## src/rtl/imm_gen_stage.sv

```systemverilog
// Immediate-generation stage: decodes RISC-V I/S/B/U/J immediates and
// holds results in a two-entry skid buffer behind a valid/ready handshake.
module imm_gen_stage #(
    parameter int XLEN      = 64,
    parameter bit BJ_SCALED = 1'b1,
    parameter int CNT_W     = 16
) (
    input  logic             clk,
    input  logic             rst,
    input  logic             in_valid,
    output logic             in_ready,
    input  logic [31:0]      in_instr,
    input  logic [XLEN-1:0]  in_pc,
    input  logic             flush,
    output logic             out_valid,
    input  logic             out_ready,
    output logic [31:0]      out_instr,
    output logic [XLEN-1:0]  out_pc,
    output logic [XLEN-1:0]  out_imm,
    output logic [2:0]       out_fmt,
    output logic             out_illegal,
    output logic [CNT_W-1:0] illegal_cnt
);

    typedef enum logic [1:0] {
        S_EMPTY,
        S_ONE,
        S_FULL
    } state_t;

    typedef struct packed {
        logic [31:0]     instr;
        logic [XLEN-1:0] pc;
        logic [XLEN-1:0] imm;
        logic [2:0]      fmt;
        logic            ill;
    } entry_t;

    localparam logic [2:0] FMT_NONE = 3'd0;
    localparam logic [2:0] FMT_I    = 3'd1;
    localparam logic [2:0] FMT_S    = 3'd2;
    localparam logic [2:0] FMT_B    = 3'd3;
    localparam logic [2:0] FMT_U    = 3'd4;
    localparam logic [2:0] FMT_J    = 3'd5;

    state_t           r_state;
    state_t           w_nxt;
    entry_t           r_main;
    entry_t           r_skid;
    entry_t           w_dec;
    logic             r_in_ready;
    logic             r_out_valid;
    logic [CNT_W-1:0] r_cnt;

    logic [6:0]  w_op;
    logic [2:0]  w_f3;
    logic        w_shift;
    logic [12:0] w_b_off;
    logic [20:0] w_j_off;
    logic        w_accept;
    logic        w_handoff;
    logic        w_ld_main;
    logic        w_ld_skid;
    logic        w_main_from_skid;
    logic        w_cnt_inc;

    assign w_op    = in_instr[6:0];
    assign w_f3    = in_instr[14:12];
    assign w_shift = (w_f3 == 3'b001) || (w_f3 == 3'b101);
    assign w_b_off = {in_instr[31], in_instr[7], in_instr[30:25],
                      in_instr[11:8], 1'b0};
    assign w_j_off = {in_instr[31], in_instr[19:12], in_instr[20],
                      in_instr[30:21], 1'b0};

    always_comb begin
        w_dec       = '0;
        w_dec.instr = in_instr;
        w_dec.pc    = in_pc;
        unique case (w_op)
            7'b0000011, 7'b1100111: begin
                w_dec.fmt = FMT_I;
                w_dec.imm = XLEN'($signed(in_instr[31:20]));
            end
            7'b0010011: begin
                w_dec.fmt = FMT_I;
                if (!w_shift)
                    w_dec.imm = XLEN'($signed(in_instr[31:20]));
                else if (XLEN == 64)
                    w_dec.imm = XLEN'(in_instr[25:20]);
                else
                    w_dec.imm = XLEN'(in_instr[24:20]);
            end
            7'b0011011: begin
                // OP-IMM-32 only exists on RV64
                if (XLEN == 64) begin
                    w_dec.fmt = FMT_I;
                    if (w_shift)
                        w_dec.imm = XLEN'(in_instr[24:20]);
                    else
                        w_dec.imm = XLEN'($signed(in_instr[31:20]));
                end else begin
                    w_dec.ill = 1'b1;
                end
            end
            7'b0100011: begin
                w_dec.fmt = FMT_S;
                w_dec.imm = XLEN'($signed({in_instr[31:25],
                                           in_instr[11:7]}));
            end
            7'b1100011: begin
                w_dec.fmt = FMT_B;
                if (BJ_SCALED)
                    w_dec.imm = XLEN'($signed(w_b_off));
                else
                    w_dec.imm = XLEN'($signed(w_b_off[12:1]));
            end
            7'b0110111, 7'b0010111: begin
                w_dec.fmt = FMT_U;
                w_dec.imm = XLEN'($signed({in_instr[31:12], 12'b0}));
            end
            7'b1101111: begin
                w_dec.fmt = FMT_J;
                if (BJ_SCALED)
                    w_dec.imm = XLEN'($signed(w_j_off));
                else
                    w_dec.imm = XLEN'($signed(w_j_off[20:1]));
            end
            default: begin
                w_dec.fmt = FMT_NONE;
                w_dec.ill = 1'b1;
            end
        endcase
    end

    assign w_accept  = in_valid & r_in_ready;
    assign w_handoff = r_out_valid & out_ready;

    always_comb begin
        w_nxt            = r_state;
        w_ld_main        = 1'b0;
        w_ld_skid        = 1'b0;
        w_main_from_skid = 1'b0;
        if (flush) begin
            w_nxt = S_EMPTY;
        end else begin
            unique case (r_state)
                S_EMPTY: begin
                    if (w_accept) begin
                        w_nxt     = S_ONE;
                        w_ld_main = 1'b1;
                    end
                end
                S_ONE: begin
                    if (w_accept && out_ready) begin
                        w_ld_main = 1'b1;
                    end else if (w_accept) begin
                        w_nxt     = S_FULL;
                        w_ld_skid = 1'b1;
                    end else if (out_ready) begin
                        w_nxt = S_EMPTY;
                    end
                end
                S_FULL: begin
                    if (out_ready) begin
                        w_nxt            = S_ONE;
                        w_main_from_skid = 1'b1;
                    end
                end
                default: w_nxt = S_EMPTY;
            endcase
        end
    end

    // A handoff that coincides with flush still leaves, but is not counted
    assign w_cnt_inc = w_handoff & r_main.ill & ~flush & ~(&r_cnt);

    always_ff @(posedge clk or posedge rst) begin
        if (rst) begin
            r_state     <= S_EMPTY;
            r_in_ready  <= 1'b1;
            r_out_valid <= 1'b0;
            r_main      <= '0;
            r_skid      <= '0;
            r_cnt       <= '0;
        end else begin
            r_state     <= w_nxt;
            r_in_ready  <= (w_nxt != S_FULL);
            r_out_valid <= (w_nxt != S_EMPTY);
            if (w_ld_main)
                r_main <= w_dec;
            else if (w_main_from_skid)
                r_main <= r_skid;
            if (w_ld_skid)
                r_skid <= w_dec;
            if (w_cnt_inc)
                r_cnt <= r_cnt + 1'b1;
        end
    end

    assign in_ready    = r_in_ready;
    assign out_valid   = r_out_valid;
    assign out_instr   = r_main.instr;
    assign out_pc      = r_main.pc;
    assign out_imm     = r_main.imm;
    assign out_fmt     = r_main.fmt;
    assign out_illegal = r_main.ill;
    assign illegal_cnt = r_cnt;

endmodule

```

## config.mk

```make
export PLATFORM = asap7
export DESIGN_NAME = imm_gen_stage
export DESIGN_NICKNAME = d
export VERILOG_FILES = /design/src/rtl/imm_gen_stage.sv
export SDC_FILE = /design/constraint.sdc
export NUM_CORES = 1
export LEC_CHECK = 0
export BUFFER_PORTS_ARGS = -buffer_cell BUFx2_ASAP7_75t_R
export CORE_MARGIN = 1.5
export CORE_UTILIZATION = 50
export CORNER = TC
export CTS_CLUSTER_DIAMETER = 50
export CTS_CLUSTER_SIZE = 30
export DETAILED_ROUTE_END_ITERATION = 10
export PLACE_DENSITY = 0.75
export SKIP_LAST_GASP = 1
export SYNTH_ARGS = -nofsm -noshare
export SYNTH_HDL_FRONTEND = slang
export SYNTH_SLANG_ARGS = --single-unit
```

## constraint.sdc

```tcl
# times in ps, capacitances in fF
create_clock -name clk -period 3980 [get_ports clk]
set_input_delay 796 -clock clk [delete_from_list [all_inputs] [get_ports clk]]
set_output_delay 796 -clock clk [all_outputs]
set_load 2 [all_outputs]
```

==> flow_summary_export.csv, run 1 <==
group,metric,value,unit
route,first_pass_iters,5,
clock_network,cts_hold_buf,0,
timing,slew_viol_final,0,
placement,port_buffers,282,
critical_path,arrival,1204,ps
critical_path,critPathMaxStageDelay,112,ps
critical_path,r2r_end,"out_pc[21]",
clock_network,cts_buffer_depth,3,
route,wl_m2,1.54,mm
timing,skew,12.0,ps
yosys,syn_area,199,um2
critical_path,rrSetupSlack,3478,ps
cells_and_area,fin_area,231,um2
global_route,grt_pass1_vias,12870,
cells_and_area,area_growth,15.9,%
floorplanning,dieArea,528,um2
critical_path,critical-path-slowest-cell,"OR5x1",
job,cap_viol_max_count,0,
route,drt_iter0_drc,548,
route,routed_via_density,7.50,
critical_path,critPathBufInv,2,
placement,dpl_worst_slack,2747,ps
global_route,use_m3,20.5,%
global_route,overflow,0,
critical_path,cp_cell_sequence,"BUFx2 > NOR2x1 > OR5x1 > AND2x2 > BUFx3 > AO221x1",
cells_and_area,nets,1861,
critical_path,critPathLaunchType,"input pin",
global_route,grt_util_m2,23.9,%
floorplanning,die_w,23.0,um
critical_path,crit_path_end_kind,"flop",
yosys,synth-async-reset-ratio,100,%
clock_network,cts_resized,0,
cells_and_area,final_cell_mix,"DFFASRHQNx1, TIEHIx1, BUFx2",
timing,holdWs,56.4,ps
yosys,synth_area_per_cell,0.154,um2
power_and_ir_drop,p_per_area,877,nW/um2
clock_network,htreeDepth,1,
yosys,synth_top_area_share,54.0,%
timing,setup_slack,2847,ps
placement,place_hpwl,3.10,mm
route,drc,0,
global_route,grt_max_degree,134,
clock_network,clock-sinks,284,
floorplanning,num_rows,73,
critical_path,crit_type,"input pin to flop",
hold_path,hold_path_startpoint,"r_skid[12]",
placement,gp_congestion,0.560,
timing,fmax,0.882,GHz
clock_network,cts_tree,"built",
yosys,synth_seq_cells,284,
clock_network,clock_latency,99,ps
power_and_ir_drop,total_power,0.203,mW
placement,postPlaceCellArea,229,um2
timing,finalSetupViolCount,0,
timing,final_hold_viol_count,0,
hold_path,hold_end,"r_skid[12]",
cells_and_area,multi_input_area,74.6,um2
clock_network,cts_setup_buffers,0,
cells_and_area,fill_cells,2027,
floorplanning,ios,283,
critical_path,path_max_fanout,60,
timing,timing.final.crit_share,28.5,%
timing,worstMarginPinSlew,257,ps
placement,dp_cells,1890,
yosys,ys_types,31,
global_route,m4_usage,3.13,%
cells_and_area,diodes,0,
cells_and_area,drive_above_1_share,26.9,%
yosys,ys_warn_count,1,
power_and_ir_drop,ir_drop,0.353,mV
yosys,synth-seq-area-share,54.0,%
route,ant_nets,0,
yosys,synth_largest_area_cell,"DFFASRHQNx1",
cells_and_area,final_core_utilization,58.9,%
cells_and_area,regArea,108,um2
route,routed-wl-m4,641,um
yosys,synthTopCellsByArea,"DFFASRHQNx1, AO221x1, OA21x2",
status,outcome,"completed",
route,routed-wl-m3,2.24,mm
critical_path,reg2reg_depth,5,
route,drt-total-wl,4.61,mm
critical_path,cpLargestDelayFamily,"simple AND/OR/NAND/NOR gates",
floorplanning,design.core.area,393,um2
power_and_ir_drop,leakage,151,nW
global_route,grtUsageTotal,10.1,%
timing,min_period,1133,ps
timing,rsz0062_at_grt,"false",
yosys,synthFlopType,"DFFASRHQNx1",
route,num_vias,14280,
hold_path,holdPathStages,1,
hold_path,min_path_type,"flop to flop",
route,wl_per_cell,2.42,um
critical_path,startpoint,"out_ready",
cells_and_area,final_cells,1905,
clock_network,cts.clk_slew.worst_paths,37,ps
global_route,busiest_layer,"M2",
critical_path,r2r-start,"r_state[0]",
yosys,synth_cells,1294,
critical_path,required,4050,ps
clock_network,cts_made_buffers,13,
clock_network,cts-root-buf,"BUFx4",
global_route,grt_pass1_wl,7.13,mm
floorplanning,die_h,23.0,um
timing,slew_headroom,19.6,%
timing,fin_setup_tns,0,ps
floorplanning,initial_core_util,50.8,%
## state kept, by name, summed over array words and instances (netlist names)
name and flops:
r_skid 132, out_pc 64, out_imm 32, out_instr 32, illegal_cnt 16, out_fmt 3
r_state 2, in_ready 1, out_illegal 1, out_valid 1
## synthesized netlist by cell type (5+ instances only)
cell type	n
AND2x2	15
AND3x1	38
AND5x1	5
AO21x1	22
AO221x1	115
AO22x1	7
AOI21x1	15
AOI22x1	8
BUFx2	115
BUFx3	8
DFFASRHQNx1	284
INVx1	179
NAND2x1	126
NOR2x1	115
OA21x2	120
OAI21x1	21
OAI22x1	7
OR3x1	29
OR3x2	10
OR4x1	10
OR5x1	11
XNOR2x2	11
## cell families after synthesis
family	Yosys count	share of synthesized area, %
buffers and inverters	304	8.62
xor gates and xnor gates	11	0.884
DFF	284	54.0
AOI/OAI and AO/OA	325	19.8
and+or+nand+nor	369	16.7
other	1	0.0219
## worst max path at each step
stage | depth (start not counted) | end | slack [ps]
after floorplan | 1 | in_ready | 2107
after detailed placement | 6 | out_pc[7] | 2747
after global placement | 7 | out_pc[1] | 2749
after CTS | 6 | out_pc[38] | 2850
final | 6 | out_pc[21] | 2847
after global routing | 6 | out_instr[26] | 2836
## per-layer routing
metal,vias to the layer above,share of wire [%]
M1,4966,-
M2,7874,33
M3,1241,48
M4,199,14
M5,0,4.3
M6,0,0
M7,-,0
## cell type report
| class | count | share of cell area, % |
|---|---|---|
| tie cells | 284 | 5.37 |
| inverters | 179 | 3.40 |
| clock inverters | 1 | 0.0946 |
| flip-flops and latches | 284 | 46.5 |
| clock buffers | 13 | 0.889 |
| well taps | 146 | 1.84 |
| repair buffers | 293 | 9.61 |
| multi-input cells | 705 | 32.2 |
## report_power, final
part           switching (mW)  total (mW)  internal (mW)  leakage (nW)
Sequential             0.0126       0.109         0.0960          49.8
Combinational          0.0289      0.0586         0.0296          98.4
Clock                  0.0251      0.0356         0.0106          3.08
No activity file was read; power rests on OpenSTA's default activity.
==> run 2, diff against run 1 <==
clock period = 1100 ps   (was 3980 ps; I/O delays follow)
==> flow_summary_export.csv, run 2 (synthesis results as in run 1) <==
group,metric,value,unit
clock_network,cts_buffer_depth,3,
floorplanning,die_h,23.0,um
cells_and_area,nets,1858,
clock_network,cts_made_buffers,13,
timing,slew_headroom,1.43,%
global_route,grt_pass1_vias,12459,
critical_path,critical-path-slowest-cell,"AND2x2",
cells_and_area,drive_above_1_share,26.8,%
clock_network,cts_tree,"built",
timing,rsz0062_at_grt,"false",
job,cap_viol_max_count,0,
floorplanning,die_w,23.0,um
global_route,grtUsageTotal,9.92,%
floorplanning,design.core.area,393,um2
global_route,grt_max_degree,148,
route,drt_iter0_drc,577,
placement,postPlaceCellArea,229,um2
cells_and_area,final_cell_mix,"DFFASRHQNx1, TIEHIx1, BUFx2",
cells_and_area,largest_reg_flops,132,
clock_network,cts_hold_buf,0,
cells_and_area,fill_cells,2077,
critical_path,critPathMaxStageDelay,80,ps
critical_path,crit_path_end_kind,"flop",
critical_path,rrSetupSlack,569,ps
clock_network,cts_setup_buffers,0,
hold_path,min_path_type,"flop to flop",
global_route,grt_pass1_wl,6.98,mm
timing,setup_slack,503,ps
clock_network,cts-root-buf,"BUFx4",
placement,port_buffers,282,
critical_path,startpoint,"out_ready",
timing,timing.final.crit_share,54.3,%
route,num_vias,14303,
clock_network,clock_latency,93,ps
floorplanning,ios,283,
clock_network,cts.clk_slew.worst_paths,30,ps
power_and_ir_drop,p_per_area,3180,nW/um2
timing,fin_setup_tns,0,ps
timing,min_period,597,ps
power_and_ir_drop,leakage,150,nW
timing,finalSetupViolCount,0,
route,first_pass_iters,4,
cells_and_area,diodes,0,
route,ant_nets,0,
cells_and_area,largest-register,"r_skid",
critical_path,critPathLaunchType,"input pin",
route,drt-total-wl,4.51,mm
critical_path,path_max_fanout,129,
timing,fmax,1.67,GHz
clock_network,htreeDepth,1,
critical_path,r2r_end,"out_instr[4]",
critical_path,r2r-start,"r_state[1]",
placement,dpl_worst_slack,433,ps
critical_path,arrival,667,ps
critical_path,required,1169,ps
critical_path,crit_type,"input pin to flop",
route,drc,0,
cells_and_area,fin_area,231,um2
route,routed_via_density,7.52,
power_and_ir_drop,ir_drop,1.01,mV
floorplanning,num_rows,73,
power_and_ir_drop,total_power,0.733,mW
placement,gp_congestion,0.559,
timing,worstMarginPinSlew,315,ps
cells_and_area,area_growth,15.7,%
status,outcome,"completed",
critical_path,endpoint,"out_instr[4]",
floorplanning,dieArea,528,um2
timing,slew_viol_final,0,
critical_path,cp_cell_sequence,"BUFx2 > INVx1 > OR4x1 > BUFx10 > AND2x2 > BUFx3 > AO221x1",
floorplanning,initial_core_util,50.8,%
placement,place_hpwl,3.01,mm
route,wl_per_cell,2.37,um
critical_path,reg2reg_depth,5,
global_route,overflow,0,
clock_network,cts_resized,0,
timing,final_hold_viol_count,0,
clock_network,clock-sinks,284,
timing,skew,7.98,ps
run 2: final cells by class:
class	instances	area (um2)	area share, %
clock inverter	1	0.219	0.0948
sequential	284	108	46.6
timing repair buffer	290	21.7	9.39
multi-input combinational	705	74.6	32.3
tap	146	4.26	1.84
inverter	179	7.93	3.44
tie	284	12.4	5.38
clock buffer	13	2.06	0.891
run 2: layer usage:
layer	vias to the layer above	part of all wire, %	global-route usage (%)	wire length (um)
M7	-	0	0	0
M5	0	3.4	1.88	154
M3	1151	48	19.7	2160
M4	187	14	2.87	611
M1	4960	-	-	-
M6	0	0	0	0
M2	8005	35	24.4	1590
run 2: power breakdown:
part / switching (mW) / leakage (nW) / total, mW / internal [mW]
registers: 0.0447 / 49.8 / 0.392 / 0.348
logic: 0.105 / 96.9 / 0.212 / 0.107
clock network: 0.0906 / 3.08 / 0.129 / 0.0382
run 2: how the worst min path moves through the flow:
stage,startpoint,to,cells after the start
after global placement,r_skid[13],r_skid[13],1
after global routing,r_skid[12],r_skid[12],1
final,r_skid[12],r_skid[12],1
after floorplan,r_skid[10],r_skid[10],1
after CTS,r_skid[12],r_skid[12],1
after detailed placement,r_skid[12],r_skid[12],1
run 2: metrics by stage:
step	hold slack, ps	util [%]	std cells
finish	56.4	58.8	1902
global route	57.8	58.8	1902
CTS	56.3	58.8	1902
detailed placement	57.6	58.2	1888
global placement	56.8	58.2	1888
floorplan	55.3	-	1577
run 2: worst max-delay path, delay by kind of cell:
family,cells,cell delay [ps]
buf+inv,4,156
simple gates,2,102
compound gates,1,62
==> run 3, diff against run 2 <==
clock period = 560 ps   (was 1100 ps; I/O delays follow)
==> flow_summary_export.csv, run 3 (synthesis results as in run 1) <==
group,metric,value,unit
status,outcome,"completed",
power_and_ir_drop,ir_drop,2.18,mV
floorplanning,die_w,23.0,um
clock_network,cts_buffer_depth,3,
clock_network,cts_setup_buffers,0,
critical_path,required,448,ps
global_route,grtUsageTotal,10.1,%
hold_path,min_path_type,"input pin to async pin",
timing,timing.final.crit_share,73.3,%
floorplanning,num_rows,73,
route,first_pass_iters,7,
clock_network,cts_tree,"built",
timing,min_period,410,ps
timing,worstMarginPinSlew,303,ps
cells_and_area,final_cell_mix,"DFFASRHQNx1, TIEHIx1, BUFx2",
floorplanning,initial_core_util,50.8,%
route,ant_nets,0,
route,wl_per_cell,2.40,um
route,drc,0,
timing,fmax,2.44,GHz
global_route,overflow,0,
clock_network,cts_resized,0,
cells_and_area,fill_cells,2071,
critical_path,critical-path-slowest-cell,"INVx1",
clock_network,cts.clk_slew.worst_paths,31,ps
clock_network,cts_made_buffers,13,
placement,gp_congestion,0.568,
timing,setup_slack,150,ps
cells_and_area,diodes,0,
job,cap_viol_max_count,0,
critical_path,cp_cell_sequence,"INVx1 > BUFx2",
route,drt-total-wl,4.61,mm
floorplanning,design.core.area,393,um2
global_route,grt_pass1_vias,12650,
power_and_ir_drop,p_per_area,6200,nW/um2
placement,port_buffers,282,
timing,rsz0062_at_grt,"false",
clock_network,clock-sinks,284,
global_route,grt_max_degree,164,
floorplanning,ios,283,
timing,slew_viol_final,0,
timing,fin_setup_tns,0,ps
cells_and_area,largest-register,"r_skid",
placement,dpl_worst_slack,132,ps
placement,place_hpwl,3.21,mm
critical_path,critPathMaxStageDelay,91,ps
clock_network,cts-root-buf,"BUFx4",
cells_and_area,largest_reg_flops,132,
power_and_ir_drop,leakage,155,nW
floorplanning,die_h,23.0,um
clock_network,clock_latency,94,ps
critical_path,path_max_fanout,34,
critical_path,arrival,298,ps
floorplanning,dieArea,528,um2
cells_and_area,drive_above_1_share,27.6,%
global_route,grt_pass1_wl,7.07,mm
timing,final_hold_viol_count,0,
cells_and_area,nets,1877,
route,routed_via_density,7.41,
critical_path,crit_path_end_kind,"output port",
timing,skew,9.48,ps
route,num_vias,14237,
timing,slew_headroom,5.38,%
timing,finalSetupViolCount,0,
route,drt_iter0_drc,578,
critical_path,crit_type,"flop to output port",
clock_network,cts_hold_buf,0,
clock_network,htreeDepth,1,
critical_path,critPathLaunchType,"flop",
cells_and_area,area_growth,17.0,%
-- run 3: cell types whose count changed in the layout (fill, tap and decap cells not counted) --
cell	previous run	this run
BUFx3	3	15
BUFx6f	3	10
BUFx10	2	0
BUFx24	0	2
-- run 3: where the power goes --
| part | switching (mW) | internal, mW | total (mW) |
|---|---|---|---|
| Clock | 0.179 | 0.0752 | 0.254 |
| Sequential | 0.0899 | 0.683 | 0.773 |
| Combinational | 0.206 | 0.214 | 0.420 |
| Total | 0.475 | 0.971 | 1.45 |
-- run 3: area by class of cell --
cell class | instances | area (um2) | share of cell area [%]
inverters | 179 | 7.93 | 3.40
clock inverters | 1 | 0.219 | 0.0937
tie cells | 284 | 12.4 | 5.32
well taps | 146 | 4.26 | 1.82
flip-flops and latches | 284 | 108 | 46.1
clock buffers | 13 | 2.06 | 0.881
multi-input cells | 705 | 74.6 | 32.0
repair buffers | 309 | 24.2 | 10.4
-- run 3: worst paths after layout --
check | startpoint | endpoint | slack [ps] | depth (start not counted)
worst max register to register | r_state[0] | r_skid[81] | 173 | 5
worst min register to register | r_skid[12] | r_skid[12] | 56 | 1
min in group clk | in_pc[53] | r_skid[121] | 36 | 2
worst min-delay path | rst | out_pc[57] | 18 | 2
worst max-delay path | out_imm[62] | out_imm[36] | 150 | 2
max in group asynchronous | rst | out_imm[25] | 350 | 5
-- run 3: metrics by stage --
| stage | utilization (%) | std cells | instance area, um2 | total power [mW] | hold slack, ps |
|---|---|---|---|---|---|
| finish | 59.4 | 1921 | 233 | 1.45 | 18.2 |
| global route | 59.4 | 1921 | 233 | 1.50 | 7.25 |
| CTS | 59.2 | 1919 | 232 | 1.45 | 33.8 |
| detailed placement | 58.6 | 1905 | 230 | 1.21 | 57.3 |
| global placement | 58.6 | 1905 | 230 | 1.20 | 56.9 |
| floorplan | - | 1577 | 212 | 1.09 | 55.3 |
-- run 3: layer usage --
| layer | vias to the layer above | GRT usage, % | wire length (um) |
|---|---|---|---|
| M6 | 0 | 0 | 0 |
| M4 | 190 | 3.04 | 637 |
| M2 | 7835 | 24.4 | 1580 |
| M3 | 1214 | 20.4 | 2220 |
| M1 | 4998 | - | - |
| M5 | 0 | 1.91 | 167 |
| M7 | - | 0 | 0 |
-- run 3: critical path, delay by kind of cell, from the launching register on --
| family | cells | cell delay, ps |
|---|---|---|
| flip-flops | 1 | 60 |
| buffers and inverters | 2 | 141 |
